$ cat config.mk
export PLATFORM = asap7
export DESIGN_NAME = control_sequencer
export DESIGN_NICKNAME = d
export VERILOG_FILES = /design/src/rtl/cpu_ctrl_pkg.sv /design/src/rtl/reg_select_decoder.sv /design/src/rtl/control_sequencer.sv
export SDC_FILE = /design/constraint.sdc
export NUM_CORES = 1
export LEC_CHECK = 0
export BUFFER_PORTS_ARGS = -buffer_cell BUFx2_ASAP7_75t_R
export CAP_MARGIN = 10
export CELL_PAD_IN_SITES_DETAIL_PLACEMENT = 1
export CELL_PAD_IN_SITES_GLOBAL_PLACEMENT = 2
export CORE_MARGIN = 0.5
export CORE_UTILIZATION = 31
export CORNER = BC
export CTS_CLUSTER_DIAMETER = 10
export DETAILED_ROUTE_END_ITERATION = 6
export MAX_ROUTING_LAYER = M5
export PLACE_DENSITY_LB_ADDON = 0.1
export SETUP_SLACK_MARGIN = 40.0
export SYNTH_ARGS = -nofsm -noshare
export SYNTH_HDL_FRONTEND = slang
export SYNTH_SLANG_ARGS = --single-unit
export TNS_END_PERCENT = 5
$ cat constraint.sdc
# times in ps, capacitances in fF
create_clock -name Clock -period 380 [get_ports Clock]
set_input_delay 19 -clock Clock [delete_from_list [all_inputs] [get_ports Clock]]
set_output_delay 19 -clock Clock [all_outputs]
set_load 2 [all_outputs]
$ cat src/rtl/cpu_ctrl_pkg.sv
// Shared definitions for the hardwired control sequencer: opcode constants,
// sequencer state encoding, IR field positions and the opcode-class decode.
package cpu_ctrl_pkg;

  localparam int unsigned OpcodeW = 5;

  // IR field positions (LSB of each field; widths come from OPW / RW).
  localparam int unsigned OpLsb = 27;
  localparam int unsigned RaLsb = 23;
  localparam int unsigned RbLsb = 19;
  localparam int unsigned RcLsb = 15;

  localparam logic [OpcodeW-1:0] OpAdd  = 5'b00011;
  localparam logic [OpcodeW-1:0] OpSub  = 5'b00100;
  localparam logic [OpcodeW-1:0] OpAnd  = 5'b00101;
  localparam logic [OpcodeW-1:0] OpOr   = 5'b00110;
  localparam logic [OpcodeW-1:0] OpShr  = 5'b00111;
  localparam logic [OpcodeW-1:0] OpShl  = 5'b01000;
  localparam logic [OpcodeW-1:0] OpRor  = 5'b01001;
  localparam logic [OpcodeW-1:0] OpRol  = 5'b01010;
  localparam logic [OpcodeW-1:0] OpMul  = 5'b01111;
  localparam logic [OpcodeW-1:0] OpDiv  = 5'b10000;
  localparam logic [OpcodeW-1:0] OpNeg  = 5'b10001;
  localparam logic [OpcodeW-1:0] OpNot  = 5'b10010;
  localparam logic [OpcodeW-1:0] OpNop  = 5'b11010;
  localparam logic [OpcodeW-1:0] OpHalt = 5'b11011;

  typedef enum logic [3:0] {
    StIdle,
    StT0,
    StT1,
    StT2,
    StT3,
    StT4,
    StT5,
    StT6,
    StHalt
  } state_e;

  typedef enum logic [2:0] {
    ClsAlu3,
    ClsUnary,
    ClsMulDiv,
    ClsNop,
    ClsHalt,
    ClsIllegal
  } op_class_e;

  function automatic op_class_e op_class(input logic [OpcodeW-1:0] op);
    op_class_e cls;
    case (op)
      OpAdd, OpSub, OpAnd, OpOr, OpShr, OpShl, OpRor, OpRol: cls = ClsAlu3;
      OpNeg, OpNot:                                          cls = ClsUnary;
      OpMul, OpDiv:                                          cls = ClsMulDiv;
      OpNop:                                                 cls = ClsNop;
      OpHalt:                                                cls = ClsHalt;
      default:                                               cls = ClsIllegal;
    endcase
    return cls;
  endfunction

endpackage

$ cat src/rtl/reg_select_decoder.sv
// Register-field to one-hot GPR strobe decoder.
//   en_i     : strobe enable; output is all-zero when low
//   sel_i    : RW-bit register number
//   onehot_o : NREG-bit one-hot strobe (zero when disabled)
module reg_select_decoder #(
  parameter int unsigned RW   = 4,
  parameter int unsigned NREG = 16
) (
  input  logic            en_i,
  input  logic [RW-1:0]   sel_i,
  output logic [NREG-1:0] onehot_o
);

  always_comb begin
    onehot_o = '0;
    for (int unsigned i = 0; i < NREG; i++) begin
      onehot_o[i] = en_i && (sel_i == RW'(i));
    end
  end

endmodule

$ cat src/rtl/control_sequencer.sv
// Hardwired control unit for the 32-bit bus datapath. Sequences fetch (T0-T2)
// and execute (T3-T6) and drives every datapath strobe as a decode of the
// current state and the latched IR fields.
//   Clock, Clear        : rising-edge clock, synchronous active-high clear
//   Run                 : level; start / continue execution
//   IR                  : latched instruction (valid from T3 onward)
//   MemDone             : memory read data valid during fetch
//   PCout..Zlowout      : bus source selects
//   MARin..LOin         : register load enables
//   IncPC, Read         : PC increment to ALU; memory read / MDR source
//   Rin, Rout           : one-hot GPR load / bus-drive strobes
//   CONTROL             : ALU operation
//   Busy/Halted/Illegal : status
//   InstrCount          : retired instructions (wrapping)
module control_sequencer
  import cpu_ctrl_pkg::*;
#(
  parameter int unsigned OPW  = 5,
  parameter int unsigned RW   = 4,
  parameter int unsigned NREG = 16,
  parameter int unsigned CNTW = 16
) (
  input  logic            Clock,
  input  logic            Clear,
  input  logic            Run,
  input  logic [31:0]     IR,
  input  logic            MemDone,
  output logic            PCout,
  output logic            MDRout,
  output logic            Zhighout,
  output logic            Zlowout,
  output logic            MARin,
  output logic            PCin,
  output logic            MDRin,
  output logic            IRin,
  output logic            Yin,
  output logic            Zhighin,
  output logic            Zlowin,
  output logic            HIin,
  output logic            LOin,
  output logic            IncPC,
  output logic            Read,
  output logic [NREG-1:0] Rin,
  output logic [NREG-1:0] Rout,
  output logic [OPW-1:0]  CONTROL,
  output logic            Busy,
  output logic            Halted,
  output logic            Illegal,
  output logic [CNTW-1:0] InstrCount
);

  state_e          state_q, state_d;
  logic [CNTW-1:0] count_q;
  logic            illegal_q;

  logic [OPW-1:0]  op;
  logic [RW-1:0]   ra, rb, rc;
  op_class_e       cls;

  logic            rout_en, rin_en;
  logic [RW-1:0]   rout_sel, rin_sel;
  logic            retire, count_en;
  state_e          after_retire;

  assign op  = IR[OpLsb +: OPW];
  assign ra  = IR[RaLsb +: RW];
  assign rb  = IR[RbLsb +: RW];
  assign rc  = IR[RcLsb +: RW];
  assign cls = op_class(op);

  logic unused_ir;
  assign unused_ir = ^IR[RcLsb-1:0];

  // Last execute state of each class; also where the retire counter ticks.
  assign retire = (state_q == StT3 && cls == ClsNop)   ||
                  (state_q == StT4 && cls == ClsUnary) ||
                  (state_q == StT5 && cls == ClsAlu3)  ||
                  (state_q == StT6);
  assign count_en     = retire || (state_q == StT3 && cls == ClsHalt);
  assign after_retire = Run ? StT0 : StIdle;

  // State register
  always_ff @(posedge Clock) begin
    if (Clear) begin
      state_q <= StIdle;
    end else begin
      state_q <= state_d;
    end
  end

  // Next-state logic
  always_comb begin
    state_d = state_q;
    unique case (state_q)
      StIdle: if (Run) state_d = StT0;
      StT0:   state_d = StT1;
      StT1:   if (MemDone) state_d = StT2;
      StT2:   state_d = StT3;
      StT3: begin
        case (cls)
          ClsAlu3, ClsUnary, ClsMulDiv: state_d = StT4;
          ClsNop:                       state_d = after_retire;
          default:                      state_d = StHalt;
        endcase
      end
      StT4:   state_d = (cls == ClsUnary) ? after_retire : StT5;
      StT5:   state_d = (cls == ClsMulDiv) ? StT6 : after_retire;
      StT6:   state_d = after_retire;
      StHalt: state_d = StHalt;
      default: state_d = StIdle;
    endcase
  end

  // Output decode; everything is held low while Clear is asserted so an
  // aborted instruction never leaves a partial register write behind.
  always_comb begin
    PCout    = 1'b0;
    MDRout   = 1'b0;
    Zhighout = 1'b0;
    Zlowout  = 1'b0;
    MARin    = 1'b0;
    PCin     = 1'b0;
    MDRin    = 1'b0;
    IRin     = 1'b0;
    Yin      = 1'b0;
    Zhighin  = 1'b0;
    Zlowin   = 1'b0;
    HIin     = 1'b0;
    LOin     = 1'b0;
    IncPC    = 1'b0;
    Read     = 1'b0;
    CONTROL  = '0;
    rout_en  = 1'b0;
    rout_sel = '0;
    rin_en   = 1'b0;
    rin_sel  = '0;
    if (!Clear) begin
      unique case (state_q)
        StT0: begin
          PCout  = 1'b1;
          MARin  = 1'b1;
          IncPC  = 1'b1;
          Zlowin = 1'b1;
        end
        StT1: begin
          Read  = 1'b1;
          MDRin = 1'b1;
          // PC takes the incremented value only on the completing cycle.
          if (MemDone) begin
            Zlowout = 1'b1;
            PCin    = 1'b1;
          end
        end
        StT2: begin
          MDRout = 1'b1;
          IRin   = 1'b1;
        end
        StT3: begin
          case (cls)
            ClsAlu3: begin
              rout_en  = 1'b1;
              rout_sel = rb;
              Yin      = 1'b1;
            end
            ClsUnary: begin
              rout_en  = 1'b1;
              rout_sel = rb;
              CONTROL  = op;
              Zhighin  = 1'b1;
              Zlowin   = 1'b1;
            end
            ClsMulDiv: begin
              rout_en  = 1'b1;
              rout_sel = ra;
              Yin      = 1'b1;
            end
            default: ;
          endcase
        end
        StT4: begin
          case (cls)
            ClsAlu3, ClsMulDiv: begin
              rout_en  = 1'b1;
              rout_sel = (cls == ClsAlu3) ? rc : rb;
              CONTROL  = op;
              Zhighin  = 1'b1;
              Zlowin   = 1'b1;
            end
            ClsUnary: begin
              Zlowout = 1'b1;
              rin_en  = 1'b1;
              rin_sel = ra;
            end
            default: ;
          endcase
        end
        StT5: begin
          case (cls)
            ClsAlu3: begin
              Zlowout = 1'b1;
              rin_en  = 1'b1;
              rin_sel = ra;
            end
            ClsMulDiv: begin
              Zlowout = 1'b1;
              LOin    = 1'b1;
            end
            default: ;
          endcase
        end
        StT6: begin
          if (cls == ClsMulDiv) begin
            Zhighout = 1'b1;
            HIin     = 1'b1;
          end
        end
        default: ;
      endcase
    end
  end

  assign Busy       = !Clear && (state_q != StIdle) && (state_q != StHalt);
  assign Halted     = (state_q == StHalt);
  assign Illegal    = illegal_q;
  assign InstrCount = count_q;

  always_ff @(posedge Clock) begin
    if (Clear) begin
      count_q   <= '0;
      illegal_q <= 1'b0;
    end else begin
      if (count_en) begin
        count_q <= count_q + CNTW'(1);
      end
      if (state_q == StT3 && cls == ClsIllegal) begin
        illegal_q <= 1'b1;
      end
    end
  end

  reg_select_decoder #(
    .RW   (RW),
    .NREG (NREG)
  ) u_rout_dec (
    .en_i     (rout_en),
    .sel_i    (rout_sel),
    .onehot_o (Rout)
  );

  reg_select_decoder #(
    .RW   (RW),
    .NREG (NREG)
  ) u_rin_dec (
    .en_i     (rin_en),
    .sel_i    (rin_sel),
    .onehot_o (Rin)
  );

endmodule

==> results of run 1 <==
-- placed cells by master, fill, tap and decap left out, drive strengths merged --
cell type and n:
AND2 29, AND3 37, AND4 19, AND5 2, AO21 18, AO211 1
AO22 4, AO31 3, AO32 8, AOI21 3, AOI211 2, AOI22 5
BUF 96, DFFHQN 21, INV 33, MAJ 1, NAND2 9, NOR2 10
NOR3 3, OA21 15, OA211 9, OA31 2, OAI21 8, OR2 7
OR3 10, OR4 6, OR5 1, XNOR2 4, XOR2 1
-- flip-flops by register name, indices dropped and copies added, names as in the netlist --
signal      flops
Illegal         1
InstrCount     16
state_q         4
-- worst max-delay path by stage --
stage                  start              to  slack [ps]
2_1_floorplan  InstrCount[2]  InstrCount[15]         129
3_3_place_gp      state_q[1]  InstrCount[12]          85
3_5_place_dp      state_q[1]  InstrCount[11]          86
4_1_cts           state_q[0]        Rout[10]          77
5_1_grt           state_q[0]        Rout[10]          65
6_report          state_q[0]        Rout[10]          76
-- cell families after synthesis --
logic type / synth area share (%)
xor gates and xnor gates: 2.54
DFF: 19.1
and+or+nand+nor: 39.4
buffers and inverters: 9.49
AOI/OAI and AO/OA: 29.1
adders and majority gates: 0.409
-- cells in the mapped netlist (4+ instances only) --
cell type	n	area, µm²
NAND2x1	9	0.787
OR3x1	4	0.350
XNOR2x2	4	0.642
AOI22x1	5	0.729
AO32x1	8	0.933
BUFx3	5	0.437
AO21x1	17	1.49
OA21x2	15	1.53
AND2x2	29	2.54
BUFx2	16	1.17
NOR2x1	10	0.875
AND4x1	19	1.94
INVx1	33	1.44
DFFHQNx1	21	6.12
AND3x1	37	3.24
AO22x1	4	0.525
OA211x2	9	1.05
OAI21x1	8	0.933
OR3x4	4	0.525
OR2x2	6	0.525
-- metrics by stage --
stage | utilization (%) | instance area, µm²
6_report | 39.5 | 39.8
2_1_floorplan | - | 32.1
4_1_cts | 39.5 | 39.8
5_1_grt | 39.5 | 39.8
3_3_place_gp | 39.1 | 39.4
3_5_place_dp | 39.1 | 39.4
-- routing by layer --
layer,part of all wire (%),up-vias
M2,45,1593
M6,0,0
M5,4.3,0
M4,5.1,59
M3,45,130
M7,0,-
M1,-,1199
-- final cells by class --
type                            instances  area [µm²]
Multi-Input combinational cell        217        22.9
Timing Repair Buffer                   92        6.72
Clock buffer                            4       0.452
Sequential cell                        21        6.12
Fill cell                             704        61.0
Inverter                               33        1.44
Tap cell                               74        2.16
-- power by group --
group / switching, mW / total (mW) / internal [mW]
Combinational: 0.0984 / 0.177 / 0.0788
Sequential: 0.0154 / 0.112 / 0.0964
Clock: 0.0274 / 0.0560 / 0.0285
Total: 0.141 / 0.345 / 0.204
-- worst max-delay path, delay by kind of cell, from the launching register on --
family	cells	cell delay, ps
buffers and inverters	2	42
AO/OA/AOI/OAI	2	56
flip-flops	1	59
AND/OR/NAND/NOR	4	89
==> out/metrics.cfg, run 1 <==
[run_status]
outcome = finished clean

[clocking]
post_cts_resized = 0
clockRootBuffer = BUFx2
clk_pin_slew_ps = 29
holdBufCountCts = 0
cts_setup_buffers = 0
cts_sinks = 21
insertion_delay_ps = 36
cts_tree = done
cts_buffers = 3
clk_path_buf_depth = 2
htree_levels = 1

[drt]
dr.pass1.iters = 4
wl_per_cell_um = 1.91
m2Wirelength_um = 381
routed-wl-m4_um = 43
viasPerCell = 6.76
drc = 0
vias = 2981
drt_wl_total_um = 842
dr_wl_m3_um = 381
drtAntennaViolNets = 0
drt_iter0_markers = 55

[setup_path]
r2r_end = InstrCount[12]
slowest_stage = DFFHQNx1
end_kind = output pin
cp_cell_sequence = INVx1 > AND2x2 > AND2x2 > OA21x2 > AO32x1 > AND3x1 > AND4x1 > BUFx2
regToRegSetupSlack_ps = 87
r2r_start = state_q[1]
crit_fanout = 10
max_stage_delay_ps = 59
required_ps = 361
ff2ff_path_depth = 6
cp-start-kind = register
crit_top_cell = AND2x2
critPathKind = reg2out
critical_path_arrival_ps = 285

[sta]
clock.fmax_mhz = 3290
skew_ps = 4.44
worst_slack_ps = 75.9
report.final.slew_viol_count = 0
layout_min_cycle_time_ps = 304
fin_tns_setup_ps = 0
whs_ps = 4.07
grt_setup_unrepaired = false
slew-limit-headroom_pct = 60.5
hold_viol = 0
finalSetupViolCount = 0
tightest_slew_ps = 126
fin_crit_sh_pct = 80.0

[grt]
gr-usage-m2_pct = 19.7
grt_use_m4_pct = 1.76
grt_usage_pct = 10.4
grt_pass1_vias = 2928
grt-busiest-layer = M2
grt_use_m3_pct = 15.4
grt_max_degree = 23
grt_pass1_wl_um = 1340
grt_overflow = 0

[power]
ir_drop_mv = 2.75
p_leak_nw = 26.9
p_total_mw = 0.345
power.density_mw_per_mm2 = 8660

[yosys]
ys_ff_latch = 21
synth_top_flop_cell = DFFHQNx1
synthArstFlopShare_pct = 0
seq_area_frac_synth_pct = 19.1
synthCells = 292
synth_cell_types = 35
ys_warn_count = 1
syn_nets = 328
netlist_area_um2 = 32.1
syn_area_per_cell_um2 = 0.110

[floorplanning]
pin_count = 107
die_x_um = 11.2
die_area_um2 = 125
initial_utilization_pct = 31.8
dieHeight_um = 11.2
coreArea_um2 = 101
rows = 37

[finish]
drive_gt1_share_pct = 48.2
final_cells = 441
antenna_cells = 0
nNetsFinal = 404
syn2layout_area_growth_pct = 24.1

[min_path]
holdPathStages = 2
min_path_type = in2reg
min_from = Clear
worstHoldEndpoint = InstrCount[7]

[job]
max-cap-violations = 0

[placed_design]
preCtsSetupSlack_ps = 86.1
gp_congestion = 0.581
io_buffers = 91
hpwl_um = 668
dp_cells = 437

No activity file was read; power rests on OpenSTA's default activity.
==> inputs of run 2 (changes only) <==
Settings changed: CORE_UTILIZATION 31 to 28.
Clock period 380 ps to 320 ps, I/O delays scaled along.
==> run 2 against run 1 <==
  * Total power is 24% higher
  * Via count rose by 3.5%
  * Hold slack worse by 2.1 ps
  * Clock-buffer cell count unchanged
  * Utilization fell by 2.8 points
  * Sequential power is 12% higher
  * Worst setup slack got worse by 29 ps
  * Global-route usage decreased by 0.45 points
  * First-iteration DRC count increased by 7.3%
  * Clock skew is 2.6 ps lower
  * Largest power group unchanged
==> out/metrics.cfg, run 2 (same netlist as run 1, synthesis figures left out) <==
[run_status]
outcome = finished clean

[drt]
vias = 3086
wl_per_cell_um = 1.91
drtAntennaViolNets = 0
drt_wl_total_um = 873
drc = 0
dr.pass1.iters = 3
drt_iter0_markers = 59
viasPerCell = 6.77
m2Wirelength_um = 392
dr_wl_m3_um = 398
routed-wl-m4_um = 45

[clocking]
cts_tree = done
clk_path_buf_depth = 2
cts_sinks = 21
insertion_delay_ps = 39
holdBufCountCts = 0
clk_pin_slew_ps = 17
clockRootBuffer = BUFx4
cts_buffers = 3
htree_levels = 1

[grt]
grt_usage_pct = 9.99
grt_overflow = 0
grt_max_degree = 25
grt_pass1_vias = 2994
grt_pass1_wl_um = 1410

[power]
switchingPower_mw = 0.173
power_frac_comb_pct = 57.4
pwr-share-clk_pct = 13.4
ir_drop_mv = 4.12
swShare_pct = 40.4
p_leak_nw = 28.5
power.density_mw_per_mm2 = 10400
seq_power_share_pct = 29.1
p_int_mw = 0.255

[finish]
syn2layout_area_growth_pct = 28.1
final_cells = 456
drive_gt1_share_pct = 51.3
nNetsFinal = 415
largest_reg_flops = 16
most-common-layout-cells = BUFx2, AND3x1, INVx1
final_common_cell = BUFx2
antenna_cells = 0
fin_area_um2 = 41.2

[setup_path]
critPathKind = reg2out
critical_path_arrival_ps = 257
required_ps = 304
crit_fanout = 10
end_kind = output pin
cp-start-kind = register

[floorplanning]
dieHeight_um = 11.7
rows = 39
initial_utilization_pct = 28.7
die_area_um2 = 137
pin_count = 107
coreArea_um2 = 112
die_x_um = 11.7

[sta]
hold_viol = 0
fin_tns_setup_ps = 0
tightest_slew_ps = 62.7
grt_setup_unrepaired = true
worst_slack_ps = 47.2
finalSetupViolCount = 0
slew-limit-headroom_pct = 80.4
clock.fmax_mhz = 3670
report.final.slew_viol_count = 0
whs_ps = 2.01
fin_crit_sh_pct = 85.2
layout_min_cycle_time_ps = 273
skew_ps = 1.85

[placed_design]
hpwl_um = 689
dpl_cell_area_um2 = 39.9
io_buffers = 91
dp_cells = 446
gp_congestion = 0.559
preCtsSetupSlack_ps = 51.3

[job]
max-cap-violations = 0

[min_path]
min_path_type = in2reg

[run 2: changes by cell type in the layout (fill, tap and decap cells not counted), moves of 2 or more]
cell      before  now
DFFHQNx2       0    2
INVx2          0    2
BUFx4          0    3
DFFHQNx1      21   19
INVx1         33   31
BUFx3          1   11
BUFx2         94   92
[run 2: timing repair]
item / 4_1_cts / 5_1_grt
setup buffers: 6 / 0
pin swaps: 0 / 0
gates resized for setup: 2 / 7
setup endpoints to repair: 29 / 10
[run 2: power by group through the flow]
stage / logic, mW / clock network (mW) / registers, mW
2_1_floorplan: 0.191 / 0 / 0.124
3_5_place_dp: 0.223 / 0 / 0.133
6_report: 0.246 / 0.0575 / 0.125
4_1_cts: 0.244 / 0.0589 / 0.124
5_1_grt: 0.257 / 0.0619 / 0.125
3_3_place_gp: 0.224 / 0 / 0.133
[run 2: layout make-up]
class	count	area [µm²]
repair buffers	103	7.74
well taps	78	2.27
multi-input cells	217	23.1
flip-flops and latches	21	6.15
fillers	764	70.9
inverters	33	1.47
clock buffers	4	0.379
[run 2: worst paths after layout]
kind / start / to / slack (ps) / cells past startpoint
setup / recovery: state_q[3] / Rout[0] / 47 / 8
hold / removal: Clear / InstrCount[7] / 2 / 2
setup reg to reg: InstrCount[2] / InstrCount[15] / 63 / 7
hold reg to reg: Illegal / Illegal / 47 / 2
[run 2: per-layer routing]
layer  vias to the layer above  track usage (%)  share of wire (%)
M1                        1221                -                  -
M2                        1668             19.4                 45
M3                         138             14.4                 46
M4                          59             1.86                5.2
M5                           0             1.82                4.2
M6                           0                -                  0
M7                           -                -                  0
[run 2: through the flow]
step                      power [mW]  util [%]
after global placement         0.357      35.7
after detailed placement       0.357      35.7
final                          0.428      36.7
after CTS                      0.426      36.5
after floorplan                0.315         -
after global routing           0.445      36.7
[run 2: critical path, cell delays in order (launching register included)]
cell and delay, ps:
DFFHQNx2 53, AND2x4 25, AND2x2 21, OA21x2 22, BUFx3 18, AOI22x1 13, AO21x1 22, AND4x1 24
BUFx2 16
==> inputs of run 3 (changes only) <==
Settings changed: CAP_MARGIN 10 to 20, RECOVER_POWER from default to 50.
==> run 3 against run 2 <==
  * Via count increased by 0.62%
  * Final area decreased by 0.60%
  * Maximum frequency decreased by 3.3%
  * Clock skew increased by 0.17 ps
  * Clock-buffer cell count unchanged
  * Die area unchanged
  * Total power decreased by 2.0%
  * Routed wire length increased by 0.11%
  * Combinational power decreased by 4%
  * Sequential power about the same
  * First-iteration DRC count increased by 10%
  * Cell count unchanged
  * Largest power group unchanged
==> out/metrics.cfg, run 3 (same netlist as run 1, synthesis figures left out) <==
[setup_path]
end_kind = output pin
required_ps = 304
ff2ff_path_depth = 7
crit_fanout = 10
critical_path_arrival_ps = 266
critPathKind = reg2out
cp-start-kind = register

[sta]
clock.fmax_mhz = 3540
report.final.slew_viol_count = 0
fin_tns_setup_ps = 0
skew_ps = 2.02
whs_ps = 2.00
finalSetupViolCount = 0
slew-limit-headroom_pct = 79.8
hold_viol = 0
layout_min_cycle_time_ps = 282
tightest_slew_ps = 64.5
grt_setup_unrepaired = true
fin_crit_sh_pct = 88.2

[drt]
drtAntennaViolNets = 0
vias = 3105
highest_layer = M5
dr_wl_m3_um = 395
dr.pass1.iters = 3
drt_iter0_markers = 65
drc = 0
viasPerCell = 6.81
m2Wirelength_um = 390
wl_per_cell_um = 1.92
routed-wl-m4_um = 50
drt_wl_total_um = 874

[clocking]
clk_path_buf_depth = 2
cts_sinks = 21
cts_buffers = 3
insertion_delay_ps = 39
htree_levels = 1
clockRootBuffer = BUFx4
cts_tree = done
clk_pin_slew_ps = 17

[finish]
final_common_cell = BUFx2
syn2layout_area_growth_pct = 27.4
most-common-layout-cells = BUFx2, AND3x1, INVx1
largest_reg_flops = 16
nNetsFinal = 415
drive_gt1_share_pct = 50.8
antenna_cells = 0

[floorplanning]
pin_count = 107
coreArea_um2 = 112
die_x_um = 11.7
die_area_um2 = 137
rows = 39
dieHeight_um = 11.7
initial_utilization_pct = 28.7

[grt]
grt_pass1_wl_um = 1410
grt_pass1_vias = 2994
grt_max_degree = 25
grt_overflow = 0
grt_usage_pct = 9.99

[run_status]
outcome = finished clean

[power]
ir_drop_mv = 3.93
power.density_mw_per_mm2 = 10200
p_leak_nw = 28.0

[placed_design]
io_buffers = 91
gp_congestion = 0.559
hpwl_um = 689

[job]
max-cap-violations = 0

[min_path]
holdPathStages = 2
min_path_type = in2reg

run 3: stage by stage:
stage / std cells / util [%] / instance area (µm²) / setup WS [ps] / power (mW)
final: 456 / 36.5 / 40.9 / 37.8 / 0.419
after global routing: 456 / 36.5 / 40.9 / 29.1 / 0.436
after CTS: 456 / 36.5 / 40.9 / 42.7 / 0.426
after detailed placement: 446 / 35.7 / 39.9 / 51.3 / 0.357
after global placement: 446 / 35.7 / 39.9 / 50.6 / 0.357
after floorplan: 292 / - / 32.1 / 68.7 / 0.315
run 3: what timing repair did:
item / CTS / global route
setup endpoints to repair: 29 / 10
hold buffers: 0 / 0
cloned: 0 / 0
setup buffers: 6 / 0
gates resized for setup: 2 / 7
run 3: critical path, stage by stage (launching register included):
cell      delay [ps]
DFFHQNx1          52
AND2x2            33
AND2x2            24
OA21x2            22
BUFx3             18
AOI22x1           13
AO21x1            22
AND4x1            24
BUFx2             16
run 3: final timing paths:
kind,from,end,slack (ps)
hold / removal,Clear,InstrCount[7],2
hold reg to reg,Illegal,Illegal,47
setup / recovery,state_q[3],Rout[0],38
setup reg to reg,InstrCount[2],InstrCount[15],60
run 3: metal layers:
metal / track usage [%] / vias up
M1: - / 1221
M2: 19.4 / 1682
M3: 14.4 / 143
M4: 1.86 / 59
M5: 1.82 / 0
M6: - / 0
M7: - / -
run 3: layout make-up:
type / count / area [µm²]
fill: 768 / 71.1
multi-input combinational: 217 / 23.1
tap: 78 / 2.27
sequential: 21 / 6.14
clock buffer: 4 / 0.379
timing repair buffer: 103 / 7.58
inverter: 33 / 1.47
run 3: power by group:
part           switching [mW]  internal (mW)  leakage [nW]  total [mW]
registers             0.00855          0.116          3.50       0.124
clock network          0.0309         0.0266         0.272      0.0576
logic                   0.132          0.105          24.2       0.237
total                   0.172          0.247          28.0       0.419
